`src/rtl/mac_sa_queue.sv`:
```
// Show-ahead source-MAC FIFO feeding the learning arbiter, with sticky overflow and drop counter.
// Optional build macro SA_QUEUE_DEDUP_EN drops an SA equal to the last accepted one.
module mac_sa_queue #(
    parameter int unsigned pDEPTH   = 4,
    parameter logic [1:0]  pPORT_ID = 2'd0
) (
    input  logic        iclk,
    input  logic        irst_n,
    input  logic        i_newsa,
    input  logic [47:0] i_sa,
    input  logic        i_grant,
    input  logic        i_clr_ovf,
    output logic        o_req,
    output logic [47:0] o_sa,
    output logic [1:0]  o_port_num,
    output logic [4:0]  o_level,
    output logic        o_overflow,
    output logic [7:0]  o_drop_cnt
);

    localparam int unsigned PTR_W = (pDEPTH > 1) ? $clog2(pDEPTH) : 1;
    localparam int unsigned LVL_W = 5;
    localparam int unsigned SA_W  = 48;
    localparam int unsigned CNT_W = 8;
    localparam logic [LVL_W-1:0] FULL_LVL = LVL_W'(pDEPTH);
    localparam logic [CNT_W-1:0] CNT_MAX  = '1;

    logic [SA_W-1:0]  mem_q [pDEPTH];
    logic [PTR_W-1:0] wr_ptr_q, wr_ptr_d;
    logic [PTR_W-1:0] rd_ptr_q, rd_ptr_d;
    logic [LVL_W-1:0] level_q, level_d;
    logic             overflow_q, overflow_d;
    logic [CNT_W-1:0] drop_cnt_q, drop_cnt_d;
    logic [CNT_W-1:0] cnt_base;

    logic pop_c, push_c, drop_c, dup_c, full_c;

`ifdef SA_QUEUE_DEDUP_EN
    logic [SA_W-1:0] last_sa_q, last_sa_d;
    logic            last_vld_q, last_vld_d;

    assign dup_c = last_vld_q && (i_sa == last_sa_q);

    // Remember the most recently accepted SA for duplicate suppression.
    always_comb begin
        last_sa_d  = last_sa_q;
        last_vld_d = last_vld_q;
        if (push_c) begin
            last_sa_d  = i_sa;
            last_vld_d = 1'b1;
        end
    end

    always_ff @(posedge iclk or negedge irst_n) begin
        if (!irst_n) begin
            last_sa_q  <= '0;
            last_vld_q <= 1'b0;
        end else begin
            last_sa_q  <= last_sa_d;
            last_vld_q <= last_vld_d;
        end
    end
`else
    assign dup_c = 1'b0;
`endif

    assign full_c = (level_q == FULL_LVL);
    assign pop_c  = i_grant && (level_q != '0);
    assign push_c = i_newsa && !dup_c && (!full_c || pop_c);
    assign drop_c = i_newsa && !dup_c && full_c && !pop_c;

    // Pointer, level and overflow bookkeeping; a clear in the same cycle as a drop yields count 1.
    always_comb begin
        wr_ptr_d   = wr_ptr_q;
        rd_ptr_d   = rd_ptr_q;
        level_d    = level_q;
        cnt_base   = i_clr_ovf ? '0 : drop_cnt_q;
        drop_cnt_d = cnt_base;
        overflow_d = (overflow_q && !i_clr_ovf) || drop_c;
        if (push_c) wr_ptr_d = wr_ptr_q + PTR_W'(1);
        if (pop_c)  rd_ptr_d = rd_ptr_q + PTR_W'(1);
        if (push_c && !pop_c)      level_d = level_q + LVL_W'(1);
        else if (pop_c && !push_c) level_d = level_q - LVL_W'(1);
        if (drop_c && (cnt_base != CNT_MAX)) drop_cnt_d = cnt_base + CNT_W'(1);
    end

    always_ff @(posedge iclk or negedge irst_n) begin
        if (!irst_n) begin
            wr_ptr_q   <= '0;
            rd_ptr_q   <= '0;
            level_q    <= '0;
            overflow_q <= 1'b0;
            drop_cnt_q <= '0;
        end else begin
            wr_ptr_q   <= wr_ptr_d;
            rd_ptr_q   <= rd_ptr_d;
            level_q    <= level_d;
            overflow_q <= overflow_d;
            drop_cnt_q <= drop_cnt_d;
        end
    end

    // Storage is not reset; validity is tracked by the level alone.
    always_ff @(posedge iclk) begin
        if (push_c) mem_q[wr_ptr_q] <= i_sa;
    end

    assign o_req      = (level_q != '0);
    assign o_sa       = mem_q[rd_ptr_q];
    assign o_port_num = o_req ? pPORT_ID : 2'd0;
    assign o_level    = level_q;
    assign o_overflow = overflow_q;
    assign o_drop_cnt = drop_cnt_q;

endmodule

```
`config.mk`:
```
export PLATFORM = asap7
export DESIGN_NAME = mac_sa_queue
export DESIGN_NICKNAME = d
export VERILOG_FILES = /design/src/rtl/mac_sa_queue.sv
export SDC_FILE = /design/constraint.sdc
export NUM_CORES = 1
export LEC_CHECK = 0
export BUFFER_PORTS_ARGS = -buffer_cell BUFx2_ASAP7_75t_R
export CAP_MARGIN = 25
export CELL_PAD_IN_SITES_DETAIL_PLACEMENT = 1
export CELL_PAD_IN_SITES_GLOBAL_PLACEMENT = 2
export CORE_MARGIN = 1
export CORE_UTILIZATION = 38
export CORNER = TC
export DETAILED_ROUTE_END_ITERATION = 6
export PLACE_DENSITY = 0.8
export SLEW_MARGIN = 20
export SYNTH_ARGS = -nofsm -noshare
export SYNTH_HDL_FRONTEND = slang
export SYNTH_SLANG_ARGS = --single-unit
```
`constraint.sdc`:
```
# times in ps, capacitances in fF
create_clock -name iclk -period 520 [get_ports iclk]
set_input_delay 52 -clock iclk [delete_from_list [all_inputs] [get_ports iclk]]
set_output_delay 52 -clock iclk [all_outputs]
set_load 1 [all_outputs]
```
**Word-level counts from Yosys, hierarchy flattened**

Memories as Yosys holds them, arrays and structs flattened.
Index checks and enable logic that the tools add are counted.

- Input bits: 53
- Output and inout port bits: 65
- Word-level logic and storage cells: 35
- Bits in registers: 18
- Memories kept: 1
- Bits in writable memories: 192

- Add/sub/neg operators: 5
- Reduce and logical (&&, ||, !) cells: 16
- Equal/unequal tests: 2
- Mux-type cells: 6

Memories:

| name | words | bits a word | rd ports | clocked after Yosys merged registers in | write ports | RTL line | RTL |
|---|---|---|---|---|---|---|---|
| mem_q | 4 | 48 | 1 | 0 | 1 | 28 | `logic [SA_W-1:0] mem_q [pDEPTH];` |

Operators by type and width:

| operator | count |
|---|---|
| $mux 8 | 2 |
| $mux 5 | 2 |
| $add 8x1->8 const B | 1 |
| $logic_and 1x1->1 | 8 |
| $ne 8x8->1 const B | 1 |
| $add 5x1->5 const B | 1 |
| $eq 5x3->1 const B | 1 |
| $reduce_bool 5->1 | 1 |
| $sub 5x1->5 const B | 1 |
| $add 2x1->2 const B | 2 |
| $logic_not 1->1 | 4 |
| $logic_or 1x1->1 | 2 |
| $mux 1 | 2 |
| $reduce_bool 2->1 | 1 |

**Logic depth before layout (Yosys ltp)**

Gate-level depths: netlist of the first run.

- Depth after elaboration: 8
- Mapped depth: 11
- Depth with buffers taken out: 10

**Worst setup path after synthesis of the first run**

OpenSTA, ideal clock, no wires.

- Kind: reg-to-reg
- From: register level_q[2], in the netlist o_level[2]
- To: register level_q[2], in the netlist o_level[2]
- Period minus slack after synthesis: 411.7 ps
- Cell stages (with the launch flop): 11
- Slack: 108.3 ps
- Path buffers: 1
- Library setup time: 28.6 ps
- Arrival: 383.1 ps
- Data required time: 491.4 ps
- Path through: DFFASRHQNx1 -> BUFx2 -> AND5x1 -> NOR2x1 -> NOR2x1 -> INVx1 -> FAx1 -> FAx1 -> OAI21x1 -> AO21x1 -> OAI22x1

- Elaborated cells on any way between the ends: 15
- Those cells by class: 2 x add/sub; 1 x eq/ne; 2 x mux; 10 x reduce/logical

RTL lines:

| what | RTL line | RTL |
|---|---|---|
| start: declaration | 31 | `logic [LVL_W-1:0] level_q, level_d;` |
| start signal: assignment | 97 | `level_q <= level_d;` |
| parallel branches: the longest is 5 deep, another holds $sub 5x1->5 | -- |  |
| $mux 5 * | 82 | `if (push_c && !pop_c) level_d = level_q + LVL_W'(1);` |
| named net level_d[2] | 31 |  |

Mark *: on every way through the listed nets, which the timed path passes. The select of a mux whose other input is x is not followed.
A chain may end at the register's enable or synchronous reset.

**Final worst setup path of the first run**

- From: register rd_ptr_q[0]
- To: output o_sa[26]

- Cells in the longest elaborated chain, start to end: 1

RTL lines:

| what | RTL line | RTL |
|---|---|---|
| start: declaration | 30 | `logic [PTR_W-1:0] rd_ptr_q, rd_ptr_d;` |
| start signal: assignment | 96 | `rd_ptr_q <= rd_ptr_d;` |
| $mem_v2 4x48 | -- |  |
| end: declaration | 14 | `output logic [47:0] o_sa,` |

Every way passes these cells.

==> metrics list, run 1 <==
- Via count of the first global-routing pass: between 10,000 and 15,000
- Startpoint class of the critical path: flip-flop
- Critical path type: reg -> out
- The later pin in the worst-skew pair is clocked with a latency of around 100 ps.
- Sorting the synthesized cells by area gives the leading types as DFFHQNx1_ASAP7_75t_R, AO21x1_ASAP7_75t_R, OA21x2_ASAP7_75t_R, NOR2x1_ASAP7_75t_R, NAND2x1_ASAP7_75t_R.
* Count of pins on the block boundary: 118
- For this run, the number of Yosys warnings is 1.
* Final worst path period share: about nine tenths
- Registers take ~63 um2.
- Port buffering added 115 buffers.
* Clock-pin slew on the worst setup and hold paths: between 15 and 20 ps
- Routed wirelength normalized by instance count: 2.139 um
- TritonCTS built the clock tree.
- TritonCTS buffer count: 27
* M2 WL: 1396 um
- Num Clock Sinks: 210
* Yosys cell types: 36
- In this run switching power makes up ~34% of total power.
- Remaining antenna violation count: 0
- Cells with a size suffix above 1 make up 32.68% of the layout.
* Worst voltage drop across the vdd grid: 3172 uV
- The worst pin sits at a relative slew slack of a little over a quarter.
- For flop-to-flop paths, the worst setup slack is ~76 ps.
* Final count of hold timing violations: 0
- Wire segments on M4 add up to ~240 um in the final route.
- For the worst setup path, the data arrival time is a little over 400 ps.
- For the pin with the worst max-slew slack, the measured transition is ~240 ps.
- Global routing used around 8.5% of the available tracks.
- Of all cell types, the one taking the most synthesized area is DFFHQNx1_ASAP7_75t_R.
* Avg Inst Size Synth: 0.1224 um2
- Max-Cap Viols: 0
- On the final layout, the worst clock skew is 7.113 ps.
* Final Power: 2.762 mW
* Number of inserted diodes: 0
* Critical-path maximum fanout: 64
- After synthesis, the share of flip-flops with an asynchronous set or reset is under 10%.
- At the end of routability-driven placement, the weighted congestion stood at 0.5237.
* Post-synthesis simple-gate area fraction: between 20% and 30%
- Cell Int Power: 1.810 mW
- The HPWL after detailed placement is around 1900 um.
- Sequential area share after synthesis: 43.50%
- The die is approximately 21 um tall.
- Violation count after the first detailed-route iteration: 173
- Wires add up to 3269 um.
- The synthesized design contains 210 register bits.
- The worst hold path belongs to the class in -> reg.
- Worst hold margin: 7.169 ps
- Final critical-path required period: around 460 ps
- The tree is rooted in a BUFx4_ASAP7_75t_R.
* Total grt overflow: 0
- Most repeated cell in the gate-level netlist after synthesis: DFFHQNx1_ASAP7_75t_R
- Placeable core region: 372.7 um2
- Summing the areas of all fa, ha and maj instances in the mapped netlist gives less than 1% of the synthesized area.
- Detailed routing inserted a total of 10,550 vias.
* Setup repair after global routing missed its margin: no
- In this run, flip-flops and latches consume a little under two fifths of the power.
- Post-CTS timing repair inserted 0 buffers for setup.
- Via density: between 6 and 7
- Synthesis-to-finish area growth: 15.41%
- Wire segments on M3 add up to 1552 um in the final route.
- The run finished with clean final reports.
- Aggregate negative setup slack: 0 ps
- The final number of max-transition violations is 0.
* Sw Pwr: about 0.95 mW
- STA classifies the critical path endpoint as an output pin.
- Footprint of the multi-input gates: about 67 um2
* Pleak: 132.4 nW
* Largest net degree at the start of global routing: 99
- Routed signal wires occupy layers up through M5.
- Die Outline Area: roughly 460 um2
- Final std cells w/o fill: roughly 1,500
* Highest Clock Rate: approximately 2200 MHz
* Power density of the placed cells: roughly 17,000 nW/um2
- Cells after synthesis: 1,180
* Leading register cell type out of synthesis: DFFHQNx1_ASAP7_75t_R
- The floorplan has just over 70 rows.
* Xor-xnor portion of the synthesized cell area: 0.8885%
- Top cell type's share of synthesized area: 38.77%
- Synthesized-area fraction occupied by ao, oa, aoi and oai cells: 24.94%
* FILL cells: ~2,500
- Combinational family with the most area after synthesis: compound AO/OA/AOI/OAI gates
* First-pass GRT wire length: 5135 um
- After the last flow step, the layout net total stands at between 1,000 and 1,500.
- In the routed design, unresolved DRC markers number 0.
* Effective utilization at floorplan: roughly two fifths
- In this run the deepest clock path goes through 3 buffers.
* Length of the first detailed-routing pass in iterations: 4
- Count of H-tree levels built during CTS: 1
- Worst Path Required: 468 ps
* Relative contribution of combinational cells to total power: between 40% and 50%
- Per report_power, the clock group accounts for between 10% and 20% of the total.
* Cell area after technology mapping: 144.4 um2
- The die is approximately 21 um wide.
* Final setup fails: 0
* Placed cell count: approximately 1,400
- By count the netlist is led by DFFHQNx1_ASAP7_75t_R, AO21x1_ASAP7_75t_R, INVx1_ASAP7_75t_R, NOR2x1_ASAP7_75t_R, NAND2x1_ASAP7_75t_R.
worst max-delay path: stages (launching register included):
cell and delay (ps):
DFFASRHQNx1_ASAP7_75t_R 115, BUFx10_ASAP7_75t_R 56, NAND2x1_ASAP7_75t_R 16, OA211x2_ASAP7_75t_R 39, AO21x1_ASAP7_75t_R 26, BUFx2_ASAP7_75t_R 22
per-stage QoR:
step / worst slack [ps] / area [um2] / util (%)
floorplan: 108.3 / 145.2 / -
global placement: 88.50 / 152.8 / 41.01
detailed placement: 77.78 / 152.8 / 41.01
CTS: 73.76 / 166.6 / 44.72
global route: 46.15 / 166.6 / 44.72
finish: 59.51 / 166.6 / 44.72
layout by cell type, fill, tap and decap left out, types with 5 or more instances in the layout:
master / Yosys / layout
AND4x1_ASAP7_75t_R: 7 / 7
BUFx4f_ASAP7_75t_R: 1 / 8
XNOR2x2_ASAP7_75t_R: 8 / 8
AO21x1_ASAP7_75t_R: 189 / 189
BUFx8_ASAP7_75t_R: 0 / 24
NOR2x1_ASAP7_75t_R: 105 / 105
AO32x1_ASAP7_75t_R: 5 / 5
DFFHQNx1_ASAP7_75t_R: 192 / 192
BUFx6f_ASAP7_75t_R: 1 / 6
OA211x2_ASAP7_75t_R: 48 / 48
BUFx3_ASAP7_75t_R: 8 / 8
BUFx2_ASAP7_75t_R: 81 / 226
NAND2x1_ASAP7_75t_R: 98 / 98
AND3x1_ASAP7_75t_R: 52 / 52
INVx1_ASAP7_75t_R: 170 / 169
OA21x2_ASAP7_75t_R: 97 / 97
AO21x2_ASAP7_75t_R: 10 / 10
TIEHIx1_ASAP7_75t_R: 1 / 18
OR3x1_ASAP7_75t_R: 53 / 53
DFFASRHQNx1_ASAP7_75t_R: 18 / 18
power groups by stage:
stage	clock (mW)	sequential (mW)	combinational, mW
final	0.392	1.06	1.31
after global routing	0.414	1.07	1.39
after CTS	0.397	1.06	1.33
after detailed placement	0	1.08	1.31
after global placement	0	1.07	1.30
after floorplan	0	1.05	1.09
metal layers:
metal | up-vias | GRT usage [%]
M2 | 5835 | 20.20
M6 | 0 | 0
M7 | - | 0
M1 | 4217 | -
M3 | 394 | 17.57
M4 | 100 | 2.096
M5 | 0 | 1.592
what timing repair did:
action                                 in CTS  in global routing
resized for setup                           0                  0
endpoints found under the hold margin     189                  0
hold buffers                              103                  0
path summary, 6_finish.rpt:
check | startpoint | depth (start not counted) | endpoint
min | i_sa[10] | 4 | mem_q[1][10]
min in group asynchronous | irst_n | 4 | o_drop_cnt[4]
max reg2reg | o_level[2] | 10 | o_level[3]
max | rd_ptr_q[0] | 5 | o_sa[26]
max in group asynchronous | irst_n | 4 | o_level[1]
min reg2reg | mem_q[1][21] | 1 | mem_q[1][21]
sequential cells by signal, summed over array words and instances, names as in the netlist:
register / count
mem_q: 192
rd_ptr_q: 2
wr_ptr_q: 2
o_overflow: 1
o_drop_cnt: 8
o_level: 5
area by class of cell:
type / count / area share (%)
clock buffers: 44 / 3.736
clock inverters: 1 / 0.04374
inverters: 170 / 4.471
multi-input cells: 707 / 40.32
flip-flops and latches: 210 / 37.69
well taps: 142 / 2.485
tie cells: 20 / 0.5249
repair buffers: 234 / 10.73
kinds of logic (layout without fill, tap and decap cells):
logic type               count (synthesis)  after routing
adder cells (fa/ha/maj)                  2              2
AND/OR/NAND/NOR                        332            332
other                                    2             20
flip-flops                             210            210
AO/OA/AOI/OAI                          365            365
buffers and inverters                  261            449
XOR/XNOR                                 8              8
No activity file was read; power rests on OpenSTA's default activity.
==> run 2: changes to the inputs <==
--- a/config.mk
+++ b/config.mk
@@ -13,7 +13,8 @@
 export CORE_UTILIZATION = 38
 export CORNER = TC
 export DETAILED_ROUTE_END_ITERATION = 6
-export PLACE_DENSITY = 0.8
+export PLACE_DENSITY_LB_ADDON = 0.1
+export SETUP_SLACK_MARGIN = 50.0
 export SLEW_MARGIN = 20
 export SYNTH_ARGS = -nofsm -noshare
 export SYNTH_HDL_FRONTEND = slang
==> metrics list, run 2 (synthesis gave the netlist of run 1 again) <==
- Critical Path, Cell by Cell: BUFx10 > NAND2x1 > OA21x2 > AO21x1 > BUFx2 (was BUFx10 > NAND2x1 > OA211x2 > AO21x1 > BUFx2)
* Max-Cap Viols: 0 (unchanged)
- Remaining antenna violation count: 0 (unchanged)
* Setup repair after global routing missed its margin: no (unchanged)
- Nature of the critical path endpoint: output pin (unchanged)
* Switching part of the total: 34.00% (was 34.44%)
- The number of flip-flops under the largest register name came to 192 (unchanged).
- The final hold violation count came to 0 (unchanged).
* Final layout net count: 1,432 (was 1,425)
* Worst Path Required: 468 ps (about the same)
- The sequential group share of total power was 37.7% (was 38.3%).
- Outcome: finished clean (unchanged).
* Die width: 21.49 um (unchanged)
- Gr usage total: 8.551% (was 8.535%)
- Family with the most delay on the worst path: flip-flops (unchanged)
- The clock skew is 7.290 ps (was 7.113 ps).
- The count of pins on the block boundary came to 118 (unchanged).
* Global placement routability congestion: 0.5205 (was 0.5237)
* Via density: 6.762 (was 6.902)
- The internal power summed over all cells came to 1.854 mW (was 1.810 mW).
- The worst min-delay path class was in -> reg (unchanged).
* Routed wirelength normalized by instance count: 2.135 um (was 2.139 um)
* Effective utilization at floorplan: 38.75% (unchanged)
- The via count of the first global-routing pass came to 10,120 (was 10,220).
- The depth of the CTS H-tree is 1 (unchanged).
- Cell count of the worst reg-to-reg path: 10 (unchanged)
- The TritonCTS sink count came to 210 (unchanged).
- Highest Clock Rate: 2119 MHz (was 2172 MHz)
* Number of buffers on the longest clock path: 3 (unchanged)
- The number of standard-cell rows in the floorplan is 71 (unchanged).
* Count of buffers from port buffering: 115 (unchanged)
* Proportion of layout cells with a drive suffix above 1: 33.21% (was 32.68%)
- The largest net degree at the start of global routing came to 133 (was 99).
* Half-perimeter wire length of the detailed placement result: 1881 um (was 1869 um)
- Relative contribution of combinational cells to total power: 46.9% (was 47.5%)
* Synthesis-to-finish area growth: 16.47% (was 15.41%)
- Final setup fails: 0 (unchanged)
* Length of the first detailed-routing pass in iterations: 4 (unchanged)
* Wirelength, routed: 3286 um (was 3269 um)
* Total grt overflow: 0 (unchanged)
- The type of the setup path with the least slack is reg -> out (unchanged).
* Worst hold start: i_sa[9] (was i_sa[10])
- Startpoint class of the critical path: flip-flop (unchanged)
- CTS root buf: BUFx4_ASAP7_75t_R (unchanged)
- The pin slew with the least headroom to its limit is 264.8 ps (was 236.3 ps).
- The CTS tree is built (unchanged).
- The setup slack of the worst register-to-register path is 69 ps (was 76 ps).
* First-pass GRT wire length: 5125 um (was 5135 um)
- Placeable core region: 372.7 um2 (unchanged)
- Capture instance of the worst register-to-register path: o_level[2] (was o_level[3])
- The cell depth of the worst min-delay path is 4 (unchanged).
- The worst-path maximum fanout was 132 (was 64).
- The final non-filler cell area came to 168.2 um2 (was 166.6 um2).
- Top register by number of flip-flops: mem_q (unchanged)
* Die Outline Area: 461.9 um2 (unchanged)
- The clock latency on the worst-skew pair came to 99 ps (about the same).
* Sw Pwr: 0.9549 mW (was 0.9510 mW)
- Most common cell after layout, fill and taps aside: BUFx2_ASAP7_75t_R (unchanged)
* Worst flop-to-flop path startpoint: o_level[2] (unchanged)
- The total via count in the routed design was 10,410 (was 10,550).
* Maximum single-stage delay on the critical path: 76 ps (was 115 ps)
- Critical Path Slowest Stage Cell: DFFASRHQNx1_ASAP7_75t_R (unchanged)
* Power density of the placed cells: 16,700 nW/um2 (was 16,570 nW/um2)
- Worst voltage drop across the vdd grid: 4108 uV (was 3172 uV)
- Worst hold margin: 6.914 ps (was 7.169 ps)
* TritonCTS buffer count: 28 (was 27)
- The number of design-rule violations left by the first detailed-router iteration was 156 (was 173).
- The die height was 21.49 um (unchanged).
- Aggregate negative setup slack: 0 ps (unchanged)
* Pleak: 134.4 nW (was 132.4 nW)
* Final Power: 2.809 mW (was 2.762 mW)
- The remaining design rule violation count was 0 (unchanged).
- The data arrival at the endpoint of the critical path was 420 ps (was 408 ps).
- Cell area reported after detailed placement: 153.0 um2 (was 152.8 um2)
- Portion of total power attributed to the clock network: 15.4% (was 14.2%)
- Final Slew Violations: 0 (unchanged)
* WHS Endpoint: mem_q[1][9] (was mem_q[1][10])
- The final critical delay including setup and external delays is 472.0 ps (was 460.5 ps).
- Clock-pin slew on the worst setup and hold paths: 15 ps (was 16 ps)
- Commonest non-fill, non-tap cells in the layout: BUFx2_ASAP7_75t_R, DFFHQNx1_ASAP7_75t_R, AO21x1_ASAP7_75t_R, INVx1_ASAP7_75t_R, NOR2x1_ASAP7_75t_R (unchanged)
- Tightest slew margin relative to the limit: 17.25% (was 26.15%)
- Number of inserted diodes: 0 (unchanged)
* WP buf/inv: 2 (unchanged)
* Final worst path period share: 90.77% (was 88.56%)
-- run 2: changes by cell type in the layout (fill, tap and decap cells not counted), sizes merged --
cell / delta
BUF: +11
-- run 2: power by group through the flow --
stage,clock network [mW],logic (mW),registers (mW)
floorplan,0,1.09,1.05
global route,0.458,1.40,1.07
global placement,0,1.29,1.08
detailed placement,0,1.31,1.08
finish,0.432,1.32,1.06
CTS,0.440,1.33,1.06
-- run 2: per-stage QoR --
stage	cells	setup WS (ps)	utilization (%)
6_report	1539	48.01	45.13
5_1_grt	1539	51.42	45.13
4_1_cts	1535	69.42	45.05
3_5_place_dp	1381	81.21	41.07
3_3_place_gp	1379	84.63	40.91
2_1_floorplan	1198	108.3	-
-- run 2: layout make-up --
type,count,area [um2]
Fill cell,2542,204.5
Clock buffer,49,7.188
Tie cell,20,0.8748
Tap cell,142,4.141
Inverter,170,7.450
Timing Repair Buffer,240,18.44
Sequential cell,210,62.81
Multi-Input combinational cell,707,67.20
Clock inverter,1,0.07290
-- run 2: worst max-delay path by stage --
stage | from | endpoint | slack, ps | depth (start not counted)
floorplan | o_level[2] | o_level[2] | 108 | 10
global placement | o_level[2] | o_level[3] | 85 | 10
detailed placement | o_level[2] | o_level[3] | 81 | 10
CTS | o_level[2] | o_level[2] | 69 | 10
global route | o_level[2] | o_level[2] | 51 | 10
finish | rd_ptr_q[0] | o_sa[25] | 48 | 5
-- run 2: worst reg2reg max path, stage by stage, from the launching register on --
cell                     delay, ps
DFFASRHQNx1_ASAP7_75t_R         95
AND5x1_ASAP7_75t_R              67
NOR2x1_ASAP7_75t_R              33
NOR2x1_ASAP7_75t_R              33
INVx1_ASAP7_75t_R               20
FAx1_ASAP7_75t_R                42
FAx1_ASAP7_75t_R                68
OAI21x1_ASAP7_75t_R             18
AO21x1_ASAP7_75t_R              26
OAI22x1_ASAP7_75t_R             14
BUFx2_ASAP7_75t_R               21
-- run 2: per-layer routing --
metal	up-vias	routed length (um)	share of wire [%]	global-route usage (%)
M2	5712	1453	44	20.44
M5	0	106	3.2	1.821
M3	356	1531	47	17.40
M6	0	0	0	0
M7	-	0	0	0
M4	104	194	5.9	1.944
M1	4235	-	-	-
-- run 2: what timing repair did --
action	4_1_cts	5_1_grt
hold buffers	104	4
hold endpoints to repair	209	4
setup buffers	0	0
setup endpoints to repair	0	0
resized for setup	0	0
==> run 3: changes to the inputs <==
--- a/config.mk
+++ b/config.mk
@@ -14,6 +14,7 @@
 export CORNER = TC
 export DETAILED_ROUTE_END_ITERATION = 6
 export PLACE_DENSITY_LB_ADDON = 0.1
+export RECOVER_POWER = 100
 export SETUP_SLACK_MARGIN = 50.0
 export SLEW_MARGIN = 20
 export SYNTH_ARGS = -nofsm -noshare
==> metrics list, run 3 (synthesis gave the netlist of run 1 again) <==
- Worst flop-to-flop path startpoint: o_level[2] (unchanged)
- Total vias in the final route: 10,450 (was 10,410)
* Top register by number of flip-flops: mem_q (unchanged)
- Nature of the critical path endpoint: output pin (unchanged)
* Effective utilization at floorplan: 38.75% (unchanged)
- Register Area: 62.81 um2 (unchanged)
* Via density: 6.788 (was 6.762)
- The maximum clock path buffer count was 3 (unchanged).
* Setup repair after global routing missed its margin: no (unchanged)
- The number of design-rule violations left by the first detailed-router iteration came to 143 (was 156).
* Post-CTS Setup Bufs: 0 (unchanged)
* Family with the most delay on the worst path: flip-flops (unchanged)
* Worst Path Required: 468 ps (about the same)
- Outcome: finished clean (unchanged).
* Pleak: 133.6 nW (was 134.4 nW)
- Residual DRC count: 0 (unchanged)
* Placeable core region: 372.7 um2 (unchanged)
- The source of the worst hold timing path is i_sa[44] (was i_sa[9]).
* Critical Path Slowest Stage Cell: DFFASRHQNx1_ASAP7_75t_R (unchanged)
- The first-pass iteration count of the detailed router is 4 (unchanged).
- The via count of the first global-routing pass was 10,120 (unchanged).
- Clock-pin slew on the worst setup and hold paths: 15 ps (about the same)
- M3 wire length: 1534 um (was 1531 um)
* Startpoint class of the critical path: flip-flop (unchanged)
* Number of standard-cell rows in the floorplan: 71 (unchanged)
* Number of resized instances in the post-cts repair step: 0 (unchanged)
- The capture endpoint of the worst hold path was mem_q[1][44] (was mem_q[1][9]).
- CTS Hold Bufs: 104 (unchanged)
- Height of the die: 21.49 um (unchanged)
- Final worst path period share: 91.00% (was 90.77%)
- The CTS root buffer was BUFx4_ASAP7_75t_R (unchanged).
- Count of H-tree levels built during CTS: 1 (unchanged)
- The setup slack of the worst register-to-register path is 68 ps (was 69 ps).
- M2 WL: 1463 um (was 1453 um)
- The count of buffer and inverter cells on the critical path came to 2 (unchanged).
* Num Clock Sinks: 210 (unchanged)
* Critical Path, Cell by Cell: BUFx10 > NAND2x1 > OA21x2 > AO21x1 > BUFx2 (unchanged)
- FILL cells: 2,543 (was 2,542)
- PnR worst setup slack: 46.80 ps (was 48.01 ps)
* Post-route clock skew: 7.808 ps (was 7.290 ps)
- Wirelength, routed: 3289 um (was 3286 um)
* Count of pins on the block boundary: 118 (unchanged)
- Transition time at the pin with the least slew margin: 274.8 ps (was 264.8 ps)
- Proportion of layout cells with a drive suffix above 1: 33.14% (was 33.21%)
- Cell count of the worst reg-to-reg path: 10 (unchanged)
- Commonest non-fill, non-tap cells in the layout: BUFx2_ASAP7_75t_R, DFFHQNx1_ASAP7_75t_R, AO21x1_ASAP7_75t_R, INVx1_ASAP7_75t_R, NOR2x1_ASAP7_75t_R (unchanged).
* Worst voltage drop across the vdd grid: 4117 uV (was 4108 uV)
- The residual antenna-violating net count after detailed routing came to 0 (unchanged).
- The worst slew margin relative to its limit was 14.12% (was 17.25%).
- TritonCTS buffer count: 28 (unchanged)
* Final setup fails: 0 (unchanged)
* Max-Cap Viols: 0 (unchanged)
* Critical-path maximum fanout: 132 (unchanged)
* Critical path type: reg -> out (unchanged)
- The final number of max-transition violations is 0 (unchanged).
- The delay contributed by the slowest stage of the critical path was 75 ps (was 76 ps).
- Final critical-path required period: 473.2 ps (was 472.0 ps)
* Number of inserted diodes: 0 (unchanged)
- The number of nets in the layout is 1,432 (unchanged).
- Number of flip-flops under the largest register name: 192 (unchanged)
- Routed wirelength normalized by instance count: 2.137 um (was 2.135 um)
* Half-perimeter wire length of the detailed placement result: 1881 um (unchanged)
- The clock latency on the worst-skew pair came to 100 ps (was 99 ps).
- Gr usage total: 8.551% (unchanged)
- The overall die width is 21.49 um (unchanged).
* Synthesis-to-finish area growth: 16.27% (was 16.47%)
* Most common cell after layout, fill and taps aside: BUFx2_ASAP7_75t_R (unchanged)
* Footprint of the multi-input gates: 67.20 um2 (unchanged)
* Wire length on M4: 186 um (was 194 um)
- The total power divided by cell area is 16,740 nW/um2 (was 16,700 nW/um2).
- Capture instance of the worst register-to-register path: o_level[2] (unchanged)
- Final count of hold timing violations: 0 (unchanged)
* Aggregate negative setup slack: 0 ps (unchanged)
- The first-pass GRT wire length came to 5125 um (unchanged).
- The cell depth of the worst min-delay path was 4 (unchanged).
- Largest net degree at the start of global routing: 133 (unchanged)
- Pre-CTS WS: 81.21 ps (unchanged)
- The CTS tree was built (unchanged).
- The die footprint was 461.9 um2 (unchanged).
- The count of input and output buffers came to 115 (unchanged).
* Kind of path behind the tightest hold check: in -> reg (unchanged)
- Highest Clock Rate: 2113 MHz (was 2119 MHz)
- The data arrival at the endpoint of the critical path was 421 ps (was 420 ps).
* Total grt overflow: 0 (unchanged)
- Global placement routability congestion: 0.5205 (unchanged)
-- run 3: layout make-up --
cell class / instances / area share, %
Clock buffer: 49 / 4.281
Tie cell: 20 / 0.5211
Tap cell: 142 / 2.466
Timing Repair Buffer: 240 / 10.82
Multi-Input combinational cell: 707 / 40.03
Clock inverter: 1 / 0.04342
Inverter: 170 / 4.429
Sequential cell: 210 / 37.41
-- run 3: metrics by stage --
step	utilization, %	instance area, um2	power [mW]	cells	hold slack (ps)
5_1_grt	45.05	167.9	2.929	1539	0.1628
2_1_floorplan	-	145.2	2.142	1198	30.84
3_5_place_dp	41.07	153.0	2.388	1381	52.93
6_report	45.05	167.9	2.810	1539	7.090
4_1_cts	45.05	167.9	2.833	1535	1.250
3_3_place_gp	40.91	152.5	2.367	1379	51.95
-- run 3: where the power goes --
group          switching (mW)  total (mW)  internal, mW
sequential              0.160        1.06         0.899
clock                   0.180       0.432         0.253
combinational           0.616        1.32         0.703
total                   0.956        2.81          1.85
-- run 3: how the worst max path moves through the flow --
| stage | from | end | slack [ps] | cells after the start |
|---|---|---|---|---|
| floorplan | o_level[2] | o_level[2] | 108 | 10 |
| global placement | o_level[2] | o_level[3] | 85 | 10 |
| detailed placement | o_level[2] | o_level[3] | 81 | 10 |
| CTS | o_level[2] | o_level[2] | 69 | 10 |
| global route | rd_ptr_q[1] | o_sa[46] | 29 | 4 |
| finish | rd_ptr_q[0] | o_sa[25] | 47 | 5 |
-- run 3: worst min-delay path: cells and delay by family --
family	cells	cell delay, ps
compound gates	1	17
buf+inv	2	34
simple gates	1	16
-- run 3: layer usage --
| layer | part of all wire (%) | GRT usage [%] | vias to the layer above |
|---|---|---|---|
| M1 | - | - | 4235 |
| M2 | 44 | 20.44 | 5757 |
| M3 | 47 | 17.40 | 350 |
| M4 | 5.7 | 1.944 | 104 |
| M5 | 3.2 | 1.821 | 0 |
| M6 | 0 | 0 | 0 |
| M7 | 0 | 0 | - |
